`src/rtl/trojan_resp_capture.sv`:
```
// trojan_resp_capture
//
// Response-capture engine at the receiving end of the benchmark stimulus path.
// After an accepted start it waits SETTLE idle cycles, samples dut_out on WIN
// consecutive rising edges, and compresses the samples into a SIG_W-bit
// signature. The signature is then offered on a valid/ready port.
//
// Build option:
//   TRJ_CAP_RAW_EN  undefined: Galois MISR compression with feedback POLY.
//                   defined:   plain shift register, sig_data holds the last
//                              min(WIN, SIG_W) raw samples, newest in bit 0.
//
// Ports:
//   CK          clock, all state on the rising edge
//   reset       asynchronous, active-low reset
//   start       capture request, accepted only when idle
//   dut_out     observed DUT output bit
//   busy        high while settling or capturing
//   sample_cnt  samples taken in the current/last window
//   sig_valid   signature available
//   sig_ready   consumer accepts the signature
//   sig_data    signature, stable while sig_valid is high

module trojan_resp_capture #(
    parameter int unsigned      SIG_W  = 16,
    parameter int unsigned      WIN    = 16,
    parameter int unsigned      SETTLE = 1,
    parameter logic [SIG_W-1:0] POLY   = SIG_W'(16'h1021)
) (
    input  logic             CK,
    input  logic             reset,
    input  logic             start,
    input  logic             dut_out,
    output logic             busy,
    output logic [15:0]      sample_cnt,
    output logic             sig_valid,
    input  logic             sig_ready,
    output logic [SIG_W-1:0] sig_data
);

    // Elaboration-time parameter check.
    if (SIG_W < 4 || WIN < 1 || WIN > 65535 || SETTLE > 255) begin : g_param_err
        $error("trojan_resp_capture: illegal parameter value");
    end

    localparam logic [1:0] StIdle    = 2'd0;
    localparam logic [1:0] StSettle  = 2'd1;
    localparam logic [1:0] StCapture = 2'd2;
    localparam logic [1:0] StHold    = 2'd3;

    localparam logic [15:0] WinCnt     = 16'(WIN);
    localparam logic [15:0] WinLast    = 16'(WIN - 1);
    localparam logic [7:0]  SettleLoad = 8'(SETTLE);
    localparam bit          SkipSettle = (SETTLE == 0);

    logic [1:0]       state_q, state_d;
    logic [7:0]       settle_q, settle_d;
    logic [15:0]      cnt_q, cnt_d;
    logic [SIG_W-1:0] sig_q, sig_d;
    logic [SIG_W-1:0] sig_next;

`ifdef TRJ_CAP_RAW_EN
    // Raw mode: no feedback, POLY intentionally unused.
    logic unused_poly;
    assign unused_poly = ^POLY;
    assign sig_next = {sig_q[SIG_W-2:0], dut_out};
`else
    assign sig_next = {sig_q[SIG_W-2:0], 1'b0}
                    ^ (sig_q[SIG_W-1] ? POLY : '0)
                    ^ {{(SIG_W-1){1'b0}}, dut_out};
`endif

    always_comb begin
        state_d  = state_q;
        settle_d = settle_q;
        cnt_d    = cnt_q;
        sig_d    = sig_q;
        case (state_q)
            StIdle: begin
                if (start) begin
                    sig_d    = '0;
                    cnt_d    = '0;
                    settle_d = SettleLoad;
                    state_d  = SkipSettle ? StCapture : StSettle;
                end
            end
            StSettle: begin
                settle_d = settle_q - 8'd1;
                if (settle_q == 8'd1) begin
                    state_d = StCapture;
                end
            end
            StCapture: begin
                sig_d = sig_next;
                if (cnt_q != WinCnt) begin
                    cnt_d = cnt_q + 16'd1;
                end
                if (cnt_q == WinLast) begin
                    state_d = StHold;
                end
            end
            StHold: begin
                // A start in the same cycle as the handshake is dropped.
                if (sig_ready) begin
                    state_d = StIdle;
                end
            end
            default: state_d = StIdle;
        endcase
    end

    always_ff @(posedge CK or negedge reset) begin
        if (!reset) begin
            state_q  <= StIdle;
            settle_q <= '0;
            cnt_q    <= '0;
            sig_q    <= '0;
        end else begin
            state_q  <= state_d;
            settle_q <= settle_d;
            cnt_q    <= cnt_d;
            sig_q    <= sig_d;
        end
    end

    // Outputs come straight from flops: no path from sig_ready or dut_out.
    assign busy       = (state_q == StSettle) || (state_q == StCapture);
    assign sig_valid  = (state_q == StHold);
    assign sample_cnt = cnt_q;
    assign sig_data   = sig_q;

endmodule

```
`config.mk`:
```
export PLATFORM = ihp-sg13g2
export DESIGN_NAME = trojan_resp_capture
export DESIGN_NICKNAME = d
export VERILOG_FILES = /design/src/rtl/trojan_resp_capture.sv
export SDC_FILE = /design/constraint.sdc
export NUM_CORES = 1
export LEC_CHECK = 0
export BUFFER_PORTS_ARGS = -buffer_cell sg13g2_buf_2
export CORE_UTILIZATION = 56
export CTS_CLUSTER_DIAMETER = 150
export DETAILED_ROUTE_END_ITERATION = 8
export PLACE_DENSITY = 0.83
export SLEW_MARGIN = 15
export SYNTH_ARGS = -nofsm -noshare
export SYNTH_HDL_FRONTEND = slang
export SYNTH_SLANG_ARGS = --single-unit
```
`constraint.sdc`:
```
create_clock -name CK -period 1.5 [get_ports CK]
set_input_delay 0.3 -clock CK [delete_from_list [all_inputs] [get_ports CK]]
set_output_delay 0.3 -clock CK [all_outputs]
set_load 0.005 [all_outputs]
```
==> results of run 1 <==
per-layer routing:
| metal | up-vias | global-route usage | wire, µm |
|---|---|---|---|
| Metal5 | - | 0 | 0 |
| Metal4 | 0 | 0 | 178 |
| Metal2 | 869 | 0.198 | 3710 |
| Metal3 | 45 | 0.105 | 3090 |
| Metal1 | 971 | - | - |
power groups by stage:
stage          combinational, W  sequential (W)  clock [W]
5_1_grt                0.000647         0.00186   0.000541
3_5_place_dp           0.000574         0.00186          0
6_report               0.000577         0.00184   0.000486
4_1_cts                0.000577         0.00184   0.000495
2_1_floorplan          0.000420         0.00183          0
3_3_place_gp           0.000560         0.00185          0
flip-flops by register name, summed over array words and instances, names as in the netlist:
| signal | cells |
|---|---|
| sample_cnt | 16 |
| sig_data | 16 |
| settle_q | 8 |
| state_q | 2 |
kinds of logic (layout without fill, tap and decap cells):
family	Yosys count	after routing
flip-flops	42	42
buffers and inverters	37	100
multiplexers	2	2
XOR/XNOR	3	3
AO/OA/AOI/OAI	63	63
AND/OR/NAND/NOR	82	82
how the worst min path moves through the flow:
stage | startpoint | to | slack, ns | cells after the start
2_1_floorplan | settle_q[6]$_DFFE_PN0P_ | settle_q[6]$_DFFE_PN0P_ | 0.27 | 2
3_3_place_gp | settle_q[6]$_DFFE_PN0P_ | settle_q[6]$_DFFE_PN0P_ | 0.29 | 2
3_5_place_dp | settle_q[6]$_DFFE_PN0P_ | settle_q[6]$_DFFE_PN0P_ | 0.29 | 2
4_1_cts | reset | sample_cnt[1]$_DFFE_PN0P_ | 0.28 | 1
5_1_grt | reset | sample_cnt[1]$_DFFE_PN0P_ | 0.28 | 1
6_report | reset | sample_cnt[1]$_DFFE_PN0P_ | 0.29 | 1
cells in the final DEF (no fill, tap or decap), types with 9 or more instances in the layout:
cell type   n
o21ai_1    25
inv_1      31
nand2_1    18
nor3_1     11
buf_2      39
a22oi_1    20
buf_1      21
a21oi_1    14
buf_4       9
dfrbpq_1   42
nand3_1    11
worst reg2reg max path, stage by stage, from the launching register on:
cell	delay, ns
dfrbpq_1	0.26
and4_1	0.28
nand3_1	0.17
buf_1	0.17
or4_1	0.22
a21oi_1	0.08
cell type report:
| class | count | area [µm²] |
|---|---|---|
| fillers | 343 | 2160 |
| clock buffers | 9 | 131 |
| multi-input cells | 150 | 1490 |
| inverters | 25 | 136 |
| flip-flops and latches | 42 | 2060 |
| repair buffers | 60 | 506 |
| clock inverters | 6 | 32.7 |
through the flow:
step,total power [W],util,setup WS (ns)
floorplan,0.00225,-,0.402
global placement,0.00241,0.643,0.305
detailed placement,0.00243,0.643,0.230
CTS,0.00291,0.668,0.175
global route,0.00305,0.668,0.0882
finish,0.00290,0.668,0.195
==> flow_summary.ini, run 1 <==
[critical_path]
crit_required_ns = 1.60
critical_path_buf_inv_count = 1
worstSetupPathType = reg -> reg
slowest_delay_ns = 0.28
reg2reg_from = sample_cnt[1]$_DFFE_PN0P_
r2r_slack_ns = 0.20
cp-startpoint = sample_cnt[1]$_DFFE_PN0P_
critical_path_depth = 5
crit_arrival_ns = 1.41
critPathLaunchType = register
crit_fanout = 8
timing.rr.end = sample_cnt[10]$_DFFE_PN0P_
endpoint = sample_cnt[10]$_DFFE_PN0P_
crit_path_top_delay_cell = and4_1
cp-end-kind = register
crit_path_cell_trace = and4_1 > nand3_1 > buf_1 > or4_1 > a21oi_1
critPathTopFamily = simple AND/OR/NAND/NOR gates
r2r_cells = 5

[routing]
firstDrtPassIters = 4
wire_per_inst_um = 23.9
wl_mm = 6.98
vias = 1885
final_antenna_net_count = 0
viasPerCell = 6.46
drtIter0Drc = 95
drcViolationCount = 0

[timing]
holdWs_ns = 0.289
period_share = 0.870
setup_viol = 0
rsz0062_at_grt = false
min_period_ns = 1.30
worst_pin_slew_ns = 0.407
hold_viol = 0
maxSlewViolCount = 0
fanout_violations = 0
skew_ns = 0.00495
relSlewSlack = 0.838
max_freq_mhz = 766
finalSetupTns_ns = 0

[floorplanning]
ios = 39
dieArea_um2 = 13800
num_rows = 21
die_h_um = 117
initial_utilization = 0.584
taps = 0
coreArea_um2 = 6520
die_x_um = 117

[cells_and_area]
fin_area_um2 = 4350
areaGrowthSynthToFinish_pct = 14.5
fin_nets = 293
layout-drive-gt1-share = 0.171
n_antenna_cell = 0
final_cells = 292

[power_and_ir_drop]
powerDensity_nw_per_um2 = 667
p_sw_frac = 0.249
switchingPower_w = 0.000723
power_leakage_nw = 154
p_int_w = 0.00218
p_comb_frac = 0.199
pwr-share-seq = 0.634
irDropWorstVdd_v = 0.00741
clock_power_share = 0.167

[place]
place_area_um2 = 4190
place_inst = 277
dp_hpwl_mm = 5.39
gp_congestion = 0.505
port_buffers = 38

[grt]
grt_usage = 0.0726
grt_max_degree = 9
grt.overflow.total = 0
grt_pass1_wl_mm = 11.2
grt_pass1_vias = 1839
antenna_found_initial = 0

[synthesis]
synth_most_common_cell = dfrbpq_1
muxShareOfSynthArea = 0.00954
ys_warn_count = 1
synth_top_area_share = 0.541
synth_cell_types = 27
synth_comb_area_leader = simple AND/OR/NAND/NOR gates
syn-cell-area_um2 = 3800
syn_avg_cell_area_um2 = 16.6
ys_seq_area_frac = 0.541
synth_simple_gate_area_frac = 0.207
ys_seq_elements = 42
synthFlopType = dfrbpq_1
synthCells = 229
synthXorXnorAreaFrac = 0.0115
syn_nets = 234
yosysTopAreaCell = dfrbpq_1
synth.area.top_cells = dfrbpq_1, o21ai_1, a22oi_1
netlist_top_cells_count = dfrbpq_1, inv_1, o21ai_1, a22oi_1, nand2_1
synth_compound_area_frac = 0.163

[clocking]
cts_resized = 0
clkTransAtPathRegs_ns = 0.05
root_buffer = buf_4
worst_skew_pair.late_latency_ns = 0.23
holdBufCountCts = 0
cts_setup_buffers = 0
clkSinkCount = 42
htreeDepth = 3
clock_path_buffers = 2
cts_tree = done
numCtsBuffers = 9

[run_status]
status = finished clean

[min_path]
hold_class = in -> async

[flow_run]
cap_viol_max_count = 0
Power figures use the tool's default switching activity.
==> run 2, diff against run 1 <==
Settings changed: ABC_AREA set to 1, CORE_UTILIZATION 56 to 55, PLACE_DENSITY 0.83 to 0.82.
==> run 2 against run 1 <==
- first-iteration DRC count is 1.1% lower
- critical path type unchanged
- highest routed layer unchanged
- largest cell class unchanged
- via count fell by 1.6%
- setup slack got worse by 0.16 ns
- utilization is 1.6 points higher
- synthesized cell count is 7.9% higher
==> flow_summary.ini, run 2 <==
[critical_path]
r2r_cells = 13
crit_fanout = 4
worstSetupPathType = reg -> reg
crit_arrival_ns = 1.55
crit_required_ns = 1.59
critPathLaunchType = register
cp-end-kind = register

[floorplanning]
die_h_um = 117
num_rows = 21
die_x_um = 117
dieArea_um2 = 13700
initial_utilization = 0.573
ios = 39
taps = 0
coreArea_um2 = 6480

[cells_and_area]
layout-drive-gt1-share = 0.198
fin_nets = 329
final_common_cell = inv_1
n_antenna_cell = 0
final_cells = 328
final_cell_mix = inv_1, buf_2, nand2_1, o21ai_1, dfrbpq_1
final_util = 0.684
areaGrowthSynthToFinish_pct = 19.5
final.fill_count = 314

[timing]
worst_pin_slew_ns = 0.293
relSlewSlack = 0.883
skew_ns = 0.00680
max_freq_mhz = 685
maxSlewViolCount = 0
fanout_violations = 0
hold_viol = 0
finalSetupTns_ns = 0
min_period_ns = 1.46
setup_viol = 0
period_share = 0.973
finalWorstSetupSlack_ns = 0.0400
rsz0062_at_grt = true

[clocking]
htreeDepth = 3
worst_skew_pair.late_latency_ns = 0.22
numCtsBuffers = 9
cts_tree = done
clock_path_buffers = 2
root_buffer = buf_4
holdBufCountCts = 0
clkTransAtPathRegs_ns = 0.05
clkSinkCount = 42

[place]
gp_congestion = 0.492
dp_hpwl_mm = 4.92
port_buffers = 38
dpl_worst_slack_ns = 0.107
place_inst = 296

[routing]
drcViolationCount = 0
viasPerCell = 5.65
drtIter0Drc = 94
wl_mm = 6.87
wire_per_inst_um = 21.0
firstDrtPassIters = 4
final_antenna_net_count = 0
wl_metal2_mm = 3.67
vias = 1854
detailroute.wirelength.metal4_um = 245
wl_metal3_mm = 2.96

[synthesis]
ys_seq_area_frac = 0.555
synthCells = 247
syn_nets = 252
synth_top_area_share = 0.555
netlist_top_cells_count = inv_1, dfrbpq_1, nand2_1, o21ai_1, nor2_1
syn_avg_cell_area_um2 = 15.0
ys_warn_count = 1
ys_seq_elements = 42
synth.area.top_cells = dfrbpq_1, o21ai_1, nand2_1
yosysTopAreaCell = dfrbpq_1
synth_most_common_cell = inv_1
syn-cell-area_um2 = 3710
synthFlopType = dfrbpq_1
synth_cell_types = 21

[power_and_ir_drop]
switchingPower_w = 0.000822
powerDensity_nw_per_um2 = 690
power_leakage_nw = 153
p_comb_frac = 0.244
p_int_w = 0.00224
irDropWorstVdd_v = 0.0124
pwr-share-seq = 0.597
clock_power_share = 0.159
p_sw_frac = 0.269

[run_status]
status = finished clean

[grt]
grt_pass1_vias = 1773
grt_usage = 0.0662
grt_pass1_wl_mm = 10.4
grt.overflow.total = 0
antenna_found_initial = 0
grt_max_degree = 9

[min_path]
hold_depth = 3
hold_class = in -> reg

[flow_run]
cap_viol_max_count = 0
-- run 2: cell count changes after synthesis, sizes merged, moves of 8 or more --
cell   before  now
a22oi      20    2
o21ai      25   37
buf        12    4
nand2      19   40
nor2        7   28
inv        25   47
-- run 2: metrics by stage --
stage	hold slack, ns	total power (W)	instance area, µm²
2_1_floorplan	0.284	0.00232	3710
3_3_place_gp	0.291	0.00256	4120
3_5_place_dp	0.294	0.00257	4120
4_1_cts	0.277	0.00305	4280
5_1_grt	0.283	0.00321	4430
6_report	0.284	0.00306	4430
-- run 2: kinds of logic after synthesis --
group / after synthesis / synth area share
and+or+nand+nor: 96 / 0.210
AOI/OAI and AO/OA: 56 / 0.145
buffers and inverters: 51 / 0.0827
DFF: 42 / 0.555
xor gates and xnor gates: 2 / 0.00783
-- run 2: repair_timing --
item                                   in CTS  in global routing
endpoints found under the hold margin       0                  0
setup endpoints to repair                   0                  2
gates resized for setup                     0                 10
setup buffers                               0                 17
-- run 2: cell type report --
cell class,instances,area (µm²),share of cell area
flip-flops and latches,42,2070,0.467
multi-input cells,154,1360,0.307
repair buffers,70,579,0.131
inverters,47,259,0.0585
clock buffers,9,131,0.0295
clock inverters,6,32.7,0.00737
-- run 2: worst paths after layout --
kind,from,endpoint,slack [ns]
hold reg to reg,sig_data[13]$_DFFE_PN0P_,sig_data[14]$_DFFE_PN0P_,0.30
setup reg to reg,sample_cnt[0]$_DFFE_PN0P_,sample_cnt[10]$_DFFE_PN0P_,0.04
max in group asynchronous,reset,sample_cnt[9]$_DFFE_PN0P_,0.91
hold / removal,sig_ready,state_q[1]$_DFFE_PN0P_,0.28
setup / recovery,sample_cnt[0]$_DFFE_PN0P_,sample_cnt[10]$_DFFE_PN0P_,0.04
min in group asynchronous,reset,sig_data[5]$_DFFE_PN0P_,0.42
-- run 2: power groups by stage --
stage / logic (W) / clock network, W / registers (W)
CTS: 0.000739 / 0.000492 / 0.00182
global placement: 0.000721 / 0 / 0.00184
floorplan: 0.000498 / 0 / 0.00183
detailed placement: 0.000727 / 0 / 0.00184
finish: 0.000747 / 0.000485 / 0.00183
global route: 0.000830 / 0.000537 / 0.00184
-- run 2: critical path: stages (launching register included) --
cell,delay (ns)
dfrbpq_2,0.21
nand2_2,0.08
nor2_2,0.08
nand3_1,0.16
nor3_2,0.15
buf_1,0.10
buf_1,0.08
buf_1,0.07
buf_1,0.07
buf_1,0.07
buf_1,0.07
nand2b_1,0.06
nand3_1,0.07
o21ai_1,0.06
-- run 2: metal layers --
metal / vias to the layer above / share of wire / track usage
Metal5: - / 0 / 0
Metal1: 987 / - / -
Metal2: 814 / 0.53 / 0.171
Metal4: 0 / 0.036 / 0
Metal3: 53 / 0.43 / 0.103
==> run 3, diff against run 2 <==
Settings changed: BUFFER_PORTS_ARGS -buffer_cell sg13g2_buf_2 to -buffer_cell sg13g2_buf_4, SLEW_MARGIN 15 to 30.
==> run 3 against run 2 <==
- first-iteration DRC count grew 31%
- sequential share of layout area shrank 1.9 points
- design area grew 4.1%
- die area is the same
- flip-flop and latch count is the same
- sequential power is essentially flat
- count of clock-buffer cells in the layout is the same
- critical endpoint is now sample_cnt[14]$_DFFE_PN0P_
- highest routed layer unchanged
- via count grew 1.6%
- setup slack gained 0.058 ns
==> flow_summary.ini, run 3 (synthesis results as in run 2) <==
[run_status]
status = finished clean

[routing]
drcViolationCount = 0
wl_metal3_mm = 3.06
wl_mm = 6.81
wl_metal2_mm = 3.52
wire_per_inst_um = 21.0
drtIter0Drc = 123
vias = 1883
final_antenna_net_count = 0
viasPerCell = 5.81
detailroute.wirelength.metal4_um = 234
firstDrtPassIters = 4

[critical_path]
slowest_delay_ns = 0.22
crit_path_cell_trace = nand2_2 > nor2_2 > nand3_1 > nor3_2 > nand3_1 > buf_4 > nor3_2 > inv_1 > nand2_1 > nand3_1 > o21ai_1
r2r_cells = 11
worst_path_most_repeated_cell = nand3_1
critPathLaunchType = register
crit_required_ns = 1.58
worstSetupPathType = reg -> reg
r2r_slack_ns = 0.1
crit_fanout = 5
reg2reg_from = sample_cnt[0]$_DFFE_PN0P_
crit_arrival_ns = 1.49
cp-end-kind = register
crit_path_top_delay_cell = dfrbpq_2
timing.rr.end = sample_cnt[14]$_DFFE_PN0P_

[timing]
max_freq_mhz = 713
hold_viol = 0
min_period_ns = 1.40
setup_viol = 0
skew_ns = 0.00385
relSlewSlack = 0.891
fanout_violations = 0
period_share = 0.935
maxSlewViolCount = 0
worst_pin_slew_ns = 0.272

[flow_run]
cap_viol_max_count = 0

[cells_and_area]
final_cell_mix = inv_1, buf_4, nand2_1, o21ai_1, dfrbpq_1
final_common_cell = inv_1
areaGrowthSynthToFinish_pct = 24.4
fin_nets = 325
fin_area_um2 = 4610
n_antenna_cell = 0
final.fill_count = 315
final_util = 0.712
layout-drive-gt1-share = 0.198

[power_and_ir_drop]
irDropWorstVdd_v = 0.00506
power.total_w = 0.00311
power_leakage_nw = 144
powerDensity_nw_per_um2 = 674

[place]
port_buffers = 38
place_area_um2 = 4330
gp_congestion = 0.493
dp_hpwl_mm = 5.14

[min_path]
hold_class = in -> async

[floorplanning]
die_h_um = 117
coreArea_um2 = 6480
die_x_um = 117
taps = 0
initial_utilization = 0.573
dieArea_um2 = 13700
num_rows = 21
ios = 39

[clocking]
clock_path_buffers = 2
htreeDepth = 3
root_buffer = buf_4
clkSinkCount = 42
cts_tree = done
numCtsBuffers = 9
worst_skew_pair.late_latency_ns = 0.22
clkTransAtPathRegs_ns = 0.05

[grt]
grt_pass1_vias = 1848
grt.overflow.total = 0
grt_usage = 0.0707
antenna_found_initial = 0
grt_pass1_wl_mm = 11.0
grt_max_degree = 9
## run 3: changes by cell type in the layout (fill, tap and decap cells not counted)
cell / previous run / this run
buf_4: 9 / 48
buf_2: 39 / 1
buf_1: 31 / 26
dfrbpq_1: 36 / 37
dfrbpq_2: 6 / 5
nand2_1: 37 / 38
nand2_2: 3 / 2
## run 3: layer usage
layer,share of wire,GRT usage,up-vias
Metal1,-,-,981
Metal2,0.52,0.182,851
Metal3,0.45,0.110,51
Metal4,0.034,0,0
Metal5,0,0,-
## run 3: final cells by class
type	instances	area [µm²]	share of cell area
Multi-Input combinational cell	154	1360	0.295
Clock buffer	9	131	0.0283
Timing Repair Buffer	66	764	0.166
Inverter	47	259	0.0563
Sequential cell	42	2070	0.448
Clock inverter	6	32.7	0.00708
## run 3: worst max-delay path, delay by kind of cell (launching register included)
family	cells	cell delay [ns]
AOI/OAI and AO/OA	1	0.06
and+or+nand+nor	8	0.79
DFF	1	0.22
buffers and inverters	2	0.18
## run 3: worst max path at each step
stage                                          from  slack, ns  depth (start not counted)                          to
after floorplan           sample_cnt[0]$_DFFE_PN0P_       0.29                         11  sample_cnt[15]$_DFFE_PN0P_
after global placement    sample_cnt[5]$_DFFE_PN0P_       0.14                         10  sample_cnt[14]$_DFFE_PN0P_
after detailed placement  sample_cnt[0]$_DFFE_PN0P_       0.03                         10  sample_cnt[14]$_DFFE_PN0P_
after CTS                 sample_cnt[0]$_DFFE_PN0P_     0.0008                         11  sample_cnt[15]$_DFFE_PN0P_
after global routing      sample_cnt[0]$_DFFE_PN0P_      -0.03                         11  sample_cnt[14]$_DFFE_PN0P_
final                     sample_cnt[0]$_DFFE_PN0P_        0.1                         11  sample_cnt[14]$_DFFE_PN0P_
## run 3: what timing repair did
action / CTS / global route
pin swaps: 1 / 6
hold buffers: 0 / 0
setup buffers: 0 / 12
setup endpoints to repair: 1 / 3
gates resized for setup: 1 / 7
## run 3: metrics by stage
step / instances / setup WS (ns) / hold WS (ns) / TNS (ns)
after global routing: 324 / -0.0253 / 0.268 / -0.0697
after detailed placement: 297 / 0.0302 / 0.298 / 0
final: 324 / 0.0976 / 0.291 / 0
after floorplan: 247 / 0.286 / 0.284 / 0
after CTS: 312 / 0.000848 / 0.286 / 0
after global placement: 297 / 0.142 / 0.296 / 0
## run 3: report_power, final
| group | total, W | internal, W | switching, W |
|---|---|---|---|
| logic | 0.000785 | 0.000291 | 0.000494 |
| clock network | 0.000489 | 0.000232 | 0.000256 |
| registers | 0.00183 | 0.00176 | 0.0000770 |
